## config.mk

```make
export PLATFORM = asap7
export DESIGN_NAME = flit_injection_scheduler
export DESIGN_NICKNAME = d
export VERILOG_FILES = /design/src/rtl/flit_injection_scheduler.sv
export SDC_FILE = /design/constraint.sdc
export NUM_CORES = 1
export LEC_CHECK = 0
export BUFFER_PORTS_ARGS = -buffer_cell BUFx2_ASAP7_75t_R
export CORE_ASPECT_RATIO = 0.7
export CORE_UTILIZATION = 58
export CORNER = BC
export CTS_BUF_LIST = BUFx2_ASAP7_75t_R
export CTS_CLUSTER_SIZE = 12
export DETAILED_ROUTE_END_ITERATION = 10
export PLACE_DENSITY = 0.85
export SETUP_SLACK_MARGIN = 5.0
export SKIP_CTS_REPAIR_TIMING = 1
export SLEW_MARGIN = 20
export SYNTH_ARGS = -nofsm -noshare
export SYNTH_HDL_FRONTEND = slang
export SYNTH_SLANG_ARGS = --single-unit
```

## constraint.sdc

```tcl
# times in ps, capacitances in fF
create_clock -name clk -period 250 [get_ports clk]
set_clock_uncertainty 5 [all_clocks]
set_input_delay 25 -clock clk [delete_from_list [all_inputs] [get_ports clk]]
set_output_delay 25 -clock clk [all_outputs]
set_load 0.5 [all_outputs]
```

## src/rtl/flit_injection_scheduler.sv

```systemverilog
// Round-robin injection arbiter: accepts one packet from NUM_REQ local sources
// and serialises it MSB-first into FLIT_COUNT tagged flits for the NoC port.
//
// state | meaning
// IDLE  | waiting for any req_valid; grants and latches the winner on ce
// SEND  | presenting flits of the latched packet until the last one transfers
module flit_injection_scheduler #(
  parameter  int NUM_REQ         = 4,
  parameter  int NODE_COUNT      = 8,
  parameter  int PACKET_ID_WIDTH = 5,
  parameter  int PAYLOAD         = 32,
  parameter  int FLIT_PAYLOAD    = 8,
  localparam int NODE_W     = $clog2(NODE_COUNT),
  localparam int ID_W       = PACKET_ID_WIDTH,
  localparam int FLIT_COUNT = (PAYLOAD + FLIT_PAYLOAD - 1) / FLIT_PAYLOAD,
  localparam int IDX_W      = (FLIT_COUNT > 1) ? $clog2(FLIT_COUNT) : 1,
  localparam int GNT_W      = (NUM_REQ > 1) ? $clog2(NUM_REQ) : 1,
  localparam int FLIT_W     = 1 + 2*NODE_W + FLIT_PAYLOAD + ID_W + IDX_W
) (
  input  logic                        clk,
  input  logic                        rst_n,
  input  logic                        ce,
  input  logic [NUM_REQ-1:0]          req_valid,
  output logic [NUM_REQ-1:0]          req_ready,
  input  logic [NUM_REQ*PAYLOAD-1:0]  req_payload,
  input  logic [NUM_REQ*NODE_W-1:0]   req_dest,
  output logic [FLIT_W-1:0]           flit_out,
  output logic                        flit_valid,
  input  logic                        flit_ready,
  output logic [GNT_W-1:0]            grant,
  output logic                        busy,
  output logic                        pkt_done
);

  localparam int PAD_W = FLIT_COUNT * FLIT_PAYLOAD;

  localparam logic [0:0] IDLE = 1'b0;
  localparam logic [0:0] SEND = 1'b1;

  logic [0:0]          state;
  logic [GNT_W-1:0]    last_grant;
  logic [GNT_W-1:0]    grant_q;
  logic [ID_W-1:0]     id_cnt [NUM_REQ];
  logic [PAYLOAD-1:0]  pay_q;
  logic [NODE_W-1:0]   dest_q;
  logic [ID_W-1:0]     id_q;
  logic [IDX_W-1:0]    idx_q;

  logic [GNT_W-1:0]        win;
  logic [GNT_W-1:0]        cand;
  logic                    found;
  logic                    accept;
  logic                    xfer;
  logic                    last_flit;
  logic [PAD_W-1:0]        padded;
  logic [FLIT_PAYLOAD-1:0] flit_data;
  logic [NODE_W-1:0]       node_start;

  // Search starts one past the previous winner so every source gets a turn.
  always_comb begin
    win   = '0;
    cand  = '0;
    found = 1'b0;
    for (int k = 1; k <= NUM_REQ; k++) begin
      cand = GNT_W'((int'(last_grant) + k) % NUM_REQ);
      if (!found && req_valid[cand]) begin
        found = 1'b1;
        win   = cand;
      end
    end
  end

  assign accept    = (state == IDLE) && ce && found;
  assign xfer      = (state == SEND) && flit_ready && ce;
  assign last_flit = (idx_q == IDX_W'(FLIT_COUNT - 1));

  assign req_ready  = accept ? (NUM_REQ'(1) << win) : '0;
  assign flit_valid = (state == SEND);
  assign busy       = (state == SEND);
  assign pkt_done   = xfer && last_flit;
  assign grant      = grant_q;

  // Left-justify the payload so flit 0 carries the MSBs and the tail is zero-padded.
  assign padded     = PAD_W'(pay_q) << (PAD_W - PAYLOAD);
  assign flit_data  = padded[PAD_W-1 - int'(idx_q)*FLIT_PAYLOAD -: FLIT_PAYLOAD];
  assign node_start = NODE_W'(grant_q);

  assign flit_out = (state == SEND) ?
                    {1'b1, dest_q, flit_data, id_q, node_start, idx_q} : '0;

  always_ff @(posedge clk or negedge rst_n) begin
    if (!rst_n) begin
      state      <= IDLE;
      last_grant <= GNT_W'(NUM_REQ - 1);
      grant_q    <= '0;
      pay_q      <= '0;
      dest_q     <= '0;
      id_q       <= '0;
      idx_q      <= '0;
      id_cnt     <= '{default: '0};
    end else if (ce) begin
      case (state)
        IDLE: begin
          if (accept) begin
            pay_q      <= req_payload[int'(win)*PAYLOAD +: PAYLOAD];
            dest_q     <= req_dest[int'(win)*NODE_W +: NODE_W];
            id_q       <= id_cnt[win];
            grant_q    <= win;
            last_grant <= win;
            idx_q      <= '0;
            state      <= SEND;
          end
        end
        SEND: begin
          if (xfer) begin
            idx_q <= idx_q + 1'b1;
            if (last_flit) begin
              id_cnt[grant_q] <= id_cnt[grant_q] + 1'b1;
              state           <= IDLE;
            end
          end
        end
        default: state <= IDLE;
      endcase
    end
  end

endmodule

```

* Word-level counts from Yosys, hierarchy flattened
Cells that the tools add are included.
Storage, ports and cells: logic and storage cells 85, flip-flop bits (word level) 67
Cells by class: $lt $le $gt $ge 7, multiplexer cells 34, bitwise operators 3, $add $sub $neg 7, multiply operators 1, equal/unequal tests 3, shift-type cells 4, reductions and logical operators 15
Operators with widths (count):
- variable part select 128 x 8 -> 32 bit | 1
- variable part select 39 x 6 -> 8 bit | 1
- two-way mux 5 bit | 5
- two-way mux 22 bit | 1
- binary-select mux 5 bit (select 2 bit) | 2
- bitwise mux 20 bit | 1
- less-than comparator 2 x 3 -> 1 bit, second input constant | 4
- two-way mux 2 bit | 6
- variable part select 12 x 5 -> 3 bit | 1
- two-way mux 1 bit | 11
- demux 5 bit (select 2 bit) | 1
- logical AND 1 bit | 9
- binary-select mux 1 bit (select 2 bit) | 4
- adder 2 x 1 -> 2 bit, second input constant | 3
- >= comparator 3 bit, second input constant | 2
- NOT 2 -> 3 bit | 2
- AND reduction 3 bit | 2
- subtractor 5 x 5 -> 6 bit, first input constant | 1
- adder 5 x 1 -> 5 bit, second input constant | 1
- adder 2 bit, second input constant | 2
- multiplier 2 x 2 -> 4 bit, second input constant | 1
- two-way mux 4 bit | 1
- case mux 2 bit (2 select lines) | 1
- AND reduction 4 bit | 1
- other kinds (8) | 10

* Longest topological paths before layout
Gate-level depths: netlist of the first run.
word-level depth 17, depth in mapped cells 8

* Least setup slack after synthesis of the first run
OpenSTA, ideal clock, no wires.
path type flip-flop to flip-flop, start register grant_q[1], in the netlist grant[1], end register id_cnt[14] (netlist name), data arrival time 196.0 ps, stages on the path, launching flop included 7, path buffers 1, required time 230.3 ps, path slack 34.3 ps, library setup time 14.7 ps, period minus slack after synthesis 215.7 ps, path through DFFASRHQNx1 > BUFx2 > NAND2x1 > OA211x2 > OA222x2 > AND5x1 > XNOR2x2
On the way: word-level cells in the longest chain between the ends 6, elaborated cells between the ends (all ways) 11, those cells by class add/sub: 1; order compare: 2; mux: 6; bitwise: 1; reduce/logical: 1
Ends and longest elaborated chain:
- start: declaration | RTL line 42 | logic [GNT_W-1:0] grant_q;
- start signal: assignment | RTL line 108 | grant_q <= win;
- NOT 2 -> 3 bit (not written as such) (*) | RTL line 118 | id_cnt[grant_q] <= id_cnt[grant_q] + 1'b1;
- binary-select mux 5 bit (select 2 bit) (tied with other cells) | RTL line 118
- two-way mux 5 bit (not written as such) or logical AND 1 bit (tied branches) | RTL line 118
- two-way mux 5 bit (not written as such) | RTL line 118
- adder 5 x 1 -> 5 bit or demux 5 bit (select 2 bit) (tied branches) | RTL line 118
- bitwise mux 20 bit (*) | RTL line 118
- end signal: indexed assignment | RTL line 118
- end: declaration | RTL line 43 | logic [ID_W-1:0] id_cnt [NUM_REQ];
Every way passes the cells marked *; elsewhere a longest branch is shown, timed or not. The select of a mux whose other input is x is not followed. A chain may end at the register's enable or synchronous reset.

* Worst setup path in the final report of the first run
start register last_grant[1], end output req_ready[0]
On the way: word-level cells in the longest chain between the ends 15, elaborated cells between the ends (all ways) 29, those cells by class add/sub: 4; shift: 1; mux: 17; reduce/logical: 7
Ends and longest elaborated chain:
- start: declaration | RTL line 41 | logic [GNT_W-1:0] last_grant;
- start signal: assignment | RTL line 94 | last_grant <= GNT_W'(NUM_REQ - 1);
- start signal: assignment | RTL line 109 | last_grant <= win;
- adder 2 x 1 -> 2 bit | RTL line 65 | cand = GNT_W'((int'(last_grant) + k) % NUM_REQ);
- binary-select mux 1 bit (select 2 bit) | RTL line 66 | if (!found && req_valid[cand]) begin
- two-way mux 1 bit (not written as such) | RTL line 66
- two-way mux 1 bit | RTL line 66
- zero test 1 bit | RTL line 66
- logical AND 1 bit | RTL line 66
- two-way mux 1 bit | RTL line 66
- zero test 1 bit | RTL line 66
- logical AND 1 bit | RTL line 66
- two-way mux 1 bit | RTL line 66
- zero test 1 bit | RTL line 66
- logical AND 1 bit | RTL line 66
- two-way mux 2 bit or two-way mux 1 bit (tied branches) | RTL line 66
- left shift 1 x 2 -> 4 bit or logical AND 1 bit (tied branches) | RTL line 77, 73
- two-way mux 4 bit (*) | RTL line 77 | assign req_ready = accept ? (NUM_REQ'(1) << win) : '0;
- end: declaration | RTL line 24 | output logic [NUM_REQ-1:0] req_ready,
Marks and branches as above.

==> metrics.md, run 1 <==
| Metric | Value |
|---|---|
| N_diodes | 0 |
| Core Region | 178.7 µm² |
| Area added between synthesis and finish | 20.97% |
| Min-delay worst type | input port to flip-flop |
| Synth Flop Type | DFFASRHQNx1 |
| CP Launch Type | flip-flop |
| Slowest Stage Delay on Critical Path | 64 ps |
| Pin count of the biggest net entering global routing | 52 |
| Fin Hold WS | 0.9018 ps |
| Achievable Freq | 3714 MHz |
| Net switching power | 1.491 mW |
| Height of the die | 13.32 µm |
| Final Hold Fails | 0 |
| Fillers | 853 |
| Mean Syn Cell Area | 0.1304 µm² |
| Residual DRC | 0 |
| Via count | 9889 |
| Final-report max-slew violation count | 0 |
| Buf/Inv on CP | 2 |
| Post-synthesis compound-gate area fraction | 34.62% |
| Port bufs | 177 |
| PnR worst setup slack | -19.24 ps |
| Via/cell ratio | 8.518 |
| Adder-Cell Fraction of Synth Area | 0% |
| Max_slew headroom | 63.96% |
| Hold Path Origin | req_payload[82] |
| Maximum fanout along the worst path | 7 |
| First-pass GRT wire length | 4302 µm |
| Max cap viols | 0 |
| Worst Hold Depth | 3 |
| Maximum VDD drop | 12640 µV |
| Die area | 242.2 µm² |
| Netlist Area Pre-Place | 106.3 µm² |
| Dpl hpwl | 2216 µm |
| Pre-antenna DRT Iters | 4 |
| Post-Route WL | 3106 µm |
| Iter 0 DRT Violations | 380 |
| Worst Hold Endpoint | padded[18] |
| Clk root buf | BUFx2 |
| Depth of the CTS H-tree | 3 |
| Layout Utilization | 71.91% |
| Worst R2R Path Depth | 7 |
| Vias in the first global route | 7891 |
| Simple-gate share of the synthesized area | 28.70% |
| Sequential area share after synthesis | 23.90% |
| GR Util All Layers | 14.08% |
| Antenna-violating nets left | 0 |
| Clock power share | 7.4% |
| Arr. time, crit path | 239 ps |
| GRT Residual Overflow | 0 |
| CTS clk-pin slew, worst paths | 31 ps |
| CTS Buffer Depth | 2 |
| Layout net count | 1222 |
| CTS Buf Count | 9 |
| Layout cell share with drive strength beyond 1 | 55.14% |
| # IOs | 179 |
| WL per Instance | 2.675 µm |
| CP max stage cell | DFFASRHQNx1 |
| Comb pwr share | 67.5% |
| CP Cell Sequence | AND2x2 -> AO21x2 -> AOI221x1 -> BUFx10 -> AND3x1 -> BUFx3 |
| CP delay by family, top | flip-flops |
| R2R Path Start | last_grant[1] |
| Failing checks | setup timing |
| Cell Int Power | 1.823 mW |
| Crit end category | primary output |
| Synth Warn # | 1 |
| GP Congestion | 0.6267 |
| Worst-skew pair later-pin latency | 51 ps |
| Post-Synthesis Cells | 815 |
| Clock tree sinks | 67 |
| Part of the power in registers | 25.1% |
| Reg2Reg Setup Slack | 3 ps |
| Sw Ratio | 44.98% |
| Crit Reg-Reg Endpoint | padded[19] |
| Critical path type | flip-flop to primary output |
| Number of synthesized register bits | 67 |
| Status | finished with violations |
| Final period util | 107.7% |
| Setup Viol. Count Final | 4 |
| CP required | 220 ps |
| Largest family of logic cells by synthesized area | compound AO/OA/AOI/OAI gates |
| CTS tree | built |
| Power Dens Cells | 25790 mW/mm² |
| Static Leak | 71.88 nW |
| Area share of the largest cell type after synthesis | 23.90% |
| Setup repair after global routing missed its margin | yes |
| Starting Density | 59.45% |
| Period minus WS final | 269.2 ps |
| Actual slew at the worst max-slew pin | 115.3 ps |
| Distinct cell type count after synthesis | 35 |
| Cell taking the most area after synthesis | DFFASRHQNx1 |
| Rows | 41 |
| Setup TNS | -71.30 ps |
| Xor and xnor area share after synthesis | 1.811% |
| Die Span X | 18.18 µm |
| Dominant cells by area after synthesis | DFFASRHQNx1 (24%), AO31x2 (8.8%), AND2x2 (8.6%) |
| Asr flop ratio synth | 100.0% |
==> per-stage QoR <==
step / total power, mW / cell area [µm²] / std cells / setup WS [ps]
finish: 3.314 / 128.5 / 1161 / -19.24
global route: 3.400 / 128.5 / 1161 / -26.54
CTS: 3.151 / 122.4 / 1089 / -35.74
detailed placement: 2.918 / 121.0 / 1073 / 12.92
global placement: 2.898 / 121.0 / 1073 / 17.27
floorplan: 2.571 / 109.1 / 881 / 34.35
==> state kept, by name, summed over array words and instances (netlist names) <==
register,cells
busy,1
last_grant,2
idx_q,2
dest_q,3
id_cnt,20
id_q,5
grant,2
padded,32
==> tightest hold or removal path: stages <==
cell and delay (ps):
BUFx2 11, AND4x1 11, OR4x1 26
==> routing by layer <==
layer | vias up | routed length (µm) | GRT usage (%)
M7 | - | 0 | 0
M6 | 0 | 0 | 0
M5 | 0 | 125 | 3.954
M4 | 144 | 751 | 9.150
M3 | 1156 | 1220 | 20.80
M2 | 5070 | 1008 | 36.99
M1 | 3519 | - | -
==> cell families (layout without fill, tap and decap cells) <==
| kind of cell | count (synthesis) | count (layout) |
|---|---|---|
| other | 2 | 68 |
| buffers and inverters | 185 | 383 |
| flip-flops | 67 | 67 |
| AND/OR/NAND/NOR | 326 | 326 |
| AO/OA/AOI/OAI | 223 | 223 |
| XOR/XNOR | 12 | 12 |
==> layout make-up <==
class,count,area [µm²],share of cell area [%]
inverter,74,3.310,2.575
clock inverter,7,0.8165,0.6352
clock buffer,9,0.6561,0.5104
tie,68,2.974,2.314
multi-input combinational,561,69.28,53.90
sequential,67,25.40,19.76
tap,82,2.391,1.860
timing repair buffer,293,23.71,18.44
==> cells in the mapped netlist, drive strengths merged (2+ instances only) <==
master     instances
AND2             104
AND3              10
AND4              80
AND5               2
AO21               9
AO211              5
AO221              6
AO222             35
AO31              40
AOI21              2
AOI221            41
BUF              111
DFFASRHQN         67
INV               74
NAND2             40
NOR2              35
OA21              17
OA211             58
OAI21              5
OR2                2
OR3                5
OR4               47
XNOR2             10
XOR2               2
==> placed cells by master (no fill, tap or decap), types with 8 or more instances in the layout <==
master	count
TIEHIx1	67
NOR2x1	35
NAND2x1	40
DFFASRHQNx1	67
AOI221x1	41
AO21x1	8
INVx1	69
OR4x1	47
AND3x1	8
BUFx2	239
OA211x2	58
XNOR2x2	10
AND2x2	104
OA21x2	17
AND4x1	80
BUFx6f	15
AO222x2	35
BUFx3	41
AO31x2	40
==> worst max path at each step <==
stage,from,depth (start not counted),to,slack [ps]
6_report,last_grant[1],6,req_ready[0],-19
3_5_place_dp,last_grant[1],6,dest_q[2],13
2_1_floorplan,grant[1],6,id_cnt[14],34
5_1_grt,last_grant[1],6,req_ready[0],-27
4_1_cts,last_grant[1],6,req_ready[1],-36
3_3_place_gp,last_grant[1],6,dest_q[1],17
==> power by group through the flow <==
| stage | combinational (mW) | sequential (mW) | clock, mW |
|---|---|---|---|
| after floorplan | 1.76 | 0.814 | 0 |
| after global placement | 2.06 | 0.837 | 0 |
| after detailed placement | 2.08 | 0.841 | 0 |
| after CTS | 2.08 | 0.829 | 0.241 |
| after global routing | 2.30 | 0.841 | 0.254 |
| final | 2.24 | 0.834 | 0.245 |
(Power assumes the default switching activity.)
==> run 2, diff against run 1 <==
==> constraint.sdc (replaced) <==
# times in ps, capacitances in fF
create_clock -name clk -period 250 [get_ports clk]
set_clock_uncertainty 5 [all_clocks]
set_input_delay 62.5 -clock clk [delete_from_list [all_inputs] [get_ports clk]]
set_output_delay 62.5 -clock clk [all_outputs]
set_load 0.5 [all_outputs]
==> metrics.md, run 2 (synthesized netlist as in run 1, its figures left out) <==
| Metric | Value |
|---|---|
| Die Span X | 18.18 µm (unchanged) |
| Dpl cells | 1100 (was 1073) |
| Rows | 41 (unchanged) |
| Crit end category | primary output (unchanged) |
| Setup repair after global routing missed its margin | yes (unchanged) |
| Height of the die | 13.32 µm (unchanged) |
| Post-Route WL | 3060 µm (was 3106 µm) |
| Depth of the CTS H-tree | 3 (unchanged) |
| Period minus WS final | 283.7 ps (was 269.2 ps) |
| CTS tree | built (unchanged) |
| Area added between synthesis and finish | 20.49% (was 20.97%) |
| Port bufs | 177 (unchanged) |
| Arr. time, crit path | 216 ps (was 239 ps) |
| CTS Buf Count | 9 (unchanged) |
| Pin count of the biggest net entering global routing | 81 (was 52) |
| R2R Path Start | last_grant[1] (unchanged) |
| GP Congestion | 0.5950 (was 0.6267) |
| First-pass GRT wire length | 4452 µm (was 4302 µm) |
| Post-DP Area | 124.2 µm² (was 121.0 µm²) |
| Critical path type | flip-flop to primary output (unchanged) |
| Residual DRC | 0 (unchanged) |
| Clk root buf | BUFx2 (unchanged) |
| Layout net count | 1192 (was 1222) |
| Maximum VDD drop | 13910 µV (was 12640 µV) |
| Non-Filler Instances | 1131 (was 1161) |
| GRT Residual Overflow | 0 (unchanged) |
| Via/cell ratio | 8.599 (was 8.518) |
| Pre-antenna DRT Iters | 4 (unchanged) |
| Layout cell share with drive strength beyond 1 | 54.05% (was 55.14%) |
| CP required | 183 ps (was 220 ps) |
| Max reg flops | 32 (unchanged) |
| Starting Density | 59.45% (unchanged) |
| Actual slew at the worst max-slew pin | 101.6 ps (was 115.3 ps) |
| Place WS | -12.61 ps (was 12.92 ps) |
| N_diodes | 0 (unchanged) |
| Static Leak | 73.40 nW (was 71.88 nW) |
| Reg2Reg Setup Slack | 4 ps (was 3 ps) |
| Crit Reg-Reg Endpoint | padded[6] (was padded[19]) |
| Most frequent cells in the layout | BUFx2 (179), AND2x2 (104), AND4x1 (80), BUFx3 (71), INVx1 (69) (was BUFx2 (239), AND2x2 (104), AND4x1 (80), INVx1 (69)) |
| Final Hold Fails | 0 (unchanged) |
| Worst R2R Path Depth | 7 (unchanged) |
| Via count | 9726 (was 9889) |
| CP Launch Type | flip-flop (unchanged) |
| WL per Instance | 2.706 µm (was 2.675 µm) |
| Power Dens Cells | 26590 mW/mm² (was 25790 mW/mm²) |
| Max_slew headroom | 68.27% (was 63.96%) |
| PnR worst setup slack | -33.68 ps (was -19.24 ps) |
| Worst-skew pair later-pin latency | 50 ps (was 51 ps) |
| Setup Viol. Count Final | 13 (was 4) |
| Iter 0 DRT Violations | 368 (was 380) |
| Final-report max-slew violation count | 0 (unchanged) |
| Max cap viols | 0 (unchanged) |
| Status | finished with violations (unchanged) |
| GR Util All Layers | 14.46% (was 14.08%) |
| CTS Buffer Depth | 2 (unchanged) |
| Die area | 242.2 µm² (unchanged) |
| Setup TNS | -300.2 ps (was -71.30 ps) |
| Core Region | 178.7 µm² (unchanged) |
| Layout Utilization | 71.63% (was 71.91%) |
| Min-delay worst type | input port to asynchronous set/reset pin (was input port to flip-flop) |
| Antenna-violating nets left | 0 (unchanged) |
| Maximum fanout along the worst path | 5 (was 7) |
| Achievable Freq | 3525 MHz (was 3714 MHz) |
| CTS clk-pin slew, worst paths | 29 ps (was 31 ps) |
| Most common cell after layout, fill and taps aside | BUFx2 (unchanged) |
| Clock tree sinks | 67 (unchanged) |
| Post-route cell area | 128.0 µm² (was 128.5 µm²) |
| # IOs | 179 (unchanged) |
| Vias in the first global route | 8201 (was 7891) |
| Failing checks | setup timing (unchanged) |
| Fillers | 936 (was 853) |
| Dpl hpwl | 2299 µm (was 2216 µm) |
| Final period util | 113.5% (was 107.7%) |
[run 2: how the worst max path moves through the flow]
stage          cells past startpoint           end     startpoint
2_1_floorplan                      7  req_ready[0]   req_valid[2]
3_3_place_gp                       8     padded[6]   req_valid[2]
3_5_place_dp                       8     padded[6]   req_valid[3]
4_1_cts                            5  req_ready[1]  last_grant[1]
5_1_grt                            5  req_ready[1]  last_grant[1]
6_report                           5  req_ready[1]  last_grant[1]
[run 2: critical path, cell delays in order (launching register included)]
cell         delay [ps]
DFFASRHQNx1          60
AND2x2               22
AO21x2               20
AO221x2              32
AND3x1               18
BUFx3                13
[run 2: cell type report]
type / count / area [µm²] / area share, %
inverter: 74 / 3.397 / 2.653
multi-input combinational: 561 / 69.40 / 54.21
clock buffer: 11 / 0.8019 / 0.6264
timing repair buffer: 263 / 23.01 / 17.97
clock inverter: 5 / 0.6561 / 0.5125
tap: 82 / 2.391 / 1.868
sequential: 67 / 25.40 / 19.84
tie: 68 / 2.974 / 2.323
[run 2: where the power goes]
group	internal (mW)	switching, mW	total, mW
combinational	1.16	1.18	2.34
sequential	0.672	0.157	0.829
clock	0.0727	0.167	0.239
total	1.91	1.50	3.40
[run 2: layer usage]
layer  routed length (µm)  global-route usage [%]  share of wire (%)  vias up
M7                      0                       0                  0        -
M4                    634                   7.876                 21      115
M5                    103                   3.297                3.4        0
M2                   1079                   38.03                 35     5041
M6                      0                       0                  0        0
M3                   1242                   23.05                 41     1111
M1                      -                       -                  -     3459
[run 2: metrics by stage]
stage / hold WS [ps] / power (mW)
5_1_grt: 6.490 / 3.489
4_1_cts: 9.346 / 3.243
3_5_place_dp: 42.90 / 3.013
3_3_place_gp: 43.16 / 2.989
6_report: 9.646 / 3.404
2_1_floorplan: 31.71 / 2.575
==> run 3, diff against run 2 <==
--- a/config.mk
+++ b/config.mk
@@ -6,13 +6,15 @@
 export NUM_CORES = 1
 export LEC_CHECK = 0
 export BUFFER_PORTS_ARGS = -buffer_cell BUFx2_ASAP7_75t_R
+export CELL_PAD_IN_SITES_DETAIL_PLACEMENT = 1
+export CELL_PAD_IN_SITES_GLOBAL_PLACEMENT = 2
 export CORE_ASPECT_RATIO = 0.7
-export CORE_UTILIZATION = 58
+export CORE_UTILIZATION = 37
 export CORNER = BC
 export CTS_BUF_LIST = BUFx2_ASAP7_75t_R
 export CTS_CLUSTER_SIZE = 12
 export DETAILED_ROUTE_END_ITERATION = 10
-export PLACE_DENSITY = 0.85
+export PLACE_DENSITY_LB_ADDON = 0.1
 export SETUP_SLACK_MARGIN = 5.0
 export SKIP_CTS_REPAIR_TIMING = 1
 export SLEW_MARGIN = 20
==> metrics.md, run 3 (synthesized netlist as in run 1, its figures left out) <==
| Metric | Value |
|---|---|
| Setup crit end | req_ready[1] (unchanged) |
| Starting Density | 37.47% (was 59.45%) |
| Period minus WS final | 293.6 ps (was 283.7 ps) |
| Setup TNS | -361.5 ps (was -300.2 ps) |
| Via/cell ratio | 8.470 (was 8.599) |
| Layout net count | 1188 (was 1192) |
| Dpl hpwl | 2767 µm (was 2299 µm) |
| Depth of the CTS H-tree | 3 (unchanged) |
| Arr. time, crit path | 226 ps (was 216 ps) |
| Die Span X | 22.26 µm (was 18.18 µm) |
| Layout Utilization | 45.10% (was 71.63%) |
| Pre-antenna DRT Iters | 4 (unchanged) |
| Residual DRC | 0 (unchanged) |
| Maximum VDD drop | 7297 µV (was 13910 µV) |
| Failing checks | setup timing (unchanged) |
| Maximum fanout along the worst path | 8 (was 5) |
| Post-DP Area | 124.2 µm² (about the same) |
| Rows | 52 (was 41) |
| CTS tree | built (unchanged) |
| Clk root buf | BUFx2 (unchanged) |
| Critical path type | flip-flop to primary output (unchanged) |
| Iter 0 DRT Violations | 341 (was 368) |
| Port bufs | 177 (unchanged) |
| Via count | 9724 (was 9726) |
| CP startpoint | last_grant[1] (unchanged) |
| First-pass GRT wire length | 5117 µm (was 4452 µm) |
| Post-Route WL | 3647 µm (was 3060 µm) |
| N_diodes | 0 (unchanged) |
| Final period util | 117.4% (was 113.5%) |
| Vias in the first global route | 8206 (was 8201) |
| Antenna-violating nets left | 0 (unchanged) |
| Max reg flops | 32 (unchanged) |
| Most frequent cells in the layout | BUFx2 (175), AND2x2 (103), AND4x1 (80), INVx1 (70), BUFx3 (69) (was BUFx2 (179), AND2x2 (104), AND4x1 (80), BUFx3 (71), INVx1 (69)) |
| Height of the die | 16.18 µm (was 13.32 µm) |
| Fin Hold WS | 10.74 ps (was 9.646 ps) |
| Most common cell after layout, fill and taps aside | BUFx2 (unchanged) |
| Setup Viol. Count Final | 15 (was 13) |
| CTS clk-pin slew, worst paths | 32 ps (was 29 ps) |
| Max_slew headroom | 74.00% (was 68.27%) |
| Achievable Freq | 3406 MHz (was 3525 MHz) |
| CP required | 183 ps (about the same) |
| Total power | 3.445 mW (was 3.404 mW) |
| Static Leak | 72.91 nW (was 73.40 nW) |
| PnR worst setup slack | -43.62 ps (was -33.68 ps) |
| Post-route cell area | 127.9 µm² (was 128.0 µm²) |
| Area added between synthesis and finish | 20.35% (was 20.49%) |
| GRT Residual Overflow | 0 (unchanged) |
| GP Congestion | 0.5997 (was 0.5950) |
| Pin count of the biggest net entering global routing | 55 (was 81) |
| Non-Filler Instances | 1148 (was 1131) |
| # IOs | 179 (unchanged) |
| Min-delay worst type | input port to asynchronous set/reset pin (unchanged) |
| Worst R2R Path Depth | 9 (was 7) |
| Clock tree sinks | 67 (unchanged) |
| Crit Reg-Reg Endpoint | padded[1] (was padded[6]) |
| CTS Buf Count | 9 (unchanged) |
| CP Launch Type | flip-flop (unchanged) |
| Reg2Reg Setup Slack | -5 ps (was 4 ps) |
| Crit end category | primary output (unchanged) |
| Status | finished with violations (unchanged) |
| WL per Instance | 3.177 µm (was 2.706 µm) |
| Core Region | 283.6 µm² (was 178.7 µm²) |
| Actual slew at the worst max-slew pin | 83.19 ps (was 101.6 ps) |
| Dpl cells | 1118 (was 1100) |
| Place WS | -22.04 ps (was -12.61 ps) |
| Die area | 360.1 µm² (was 242.2 µm²) |
| Final-report max-slew violation count | 0 (unchanged) |
| Setup repair after global routing missed its margin | yes (unchanged) |
| Worst-skew pair later-pin latency | 51 ps (was 50 ps) |
| Final Hold Fails | 0 (unchanged) |
| GR Util All Layers | 11.62% (was 14.46%) |
| CTS Buffer Depth | 2 (unchanged) |
| Layout cell share with drive strength beyond 1 | 53.83% (was 54.05%) |
| Power Dens Cells | 26940 mW/mm² (was 26590 mW/mm²) |
| R2R Path Start | last_grant[1] (unchanged) |
| Max cap viols | 0 (unchanged) |
-- run 3: worst max-delay path: stages (launching register included) --
cell and delay (ps):
DFFASRHQNx1 51, BUFx6f 20, NAND2x2 8, AO22x2 23, AO221x2 33, AND3x1 21
BUFx3 13
-- run 3: power by group --
group | internal (mW) | switching [mW]
combinational | 1.15 | 1.22
clock | 0.0649 | 0.176
sequential | 0.672 | 0.160
-- run 3: final cells by class --
type / instances / area [µm²]
Multi-Input combinational cell: 561 / 69.56
Tap cell: 104 / 3.033
Clock inverter: 6 / 0.5103
Sequential cell: 67 / 25.40
Clock buffer: 9 / 0.6561
Tie cell: 68 / 2.974
Inverter: 74 / 3.383
Timing Repair Buffer: 259 / 22.37
Fill cell: 1914 / 155.7
-- run 3: how the worst min path moves through the flow --
stage | startpoint | end | cells after the start
finish | rst_n | id_cnt[19] | 1
global route | rst_n | id_cnt[19] | 1
CTS | rst_n | id_cnt[1] | 1
detailed placement | id_cnt[1] | id_cnt[1] | 2
global placement | id_cnt[2] | id_cnt[2] | 2
floorplan | rst_n | last_grant[0] | 0
-- run 3: metal layers --
layer	vias up	routed length (µm)	global-route usage (%)
M7	-	0	0
M6	0	0	0
M5	0	99	2.242
M4	117	382	4.251
M3	728	1414	17.73
M2	5429	1750	33.11
M1	3450	-	-
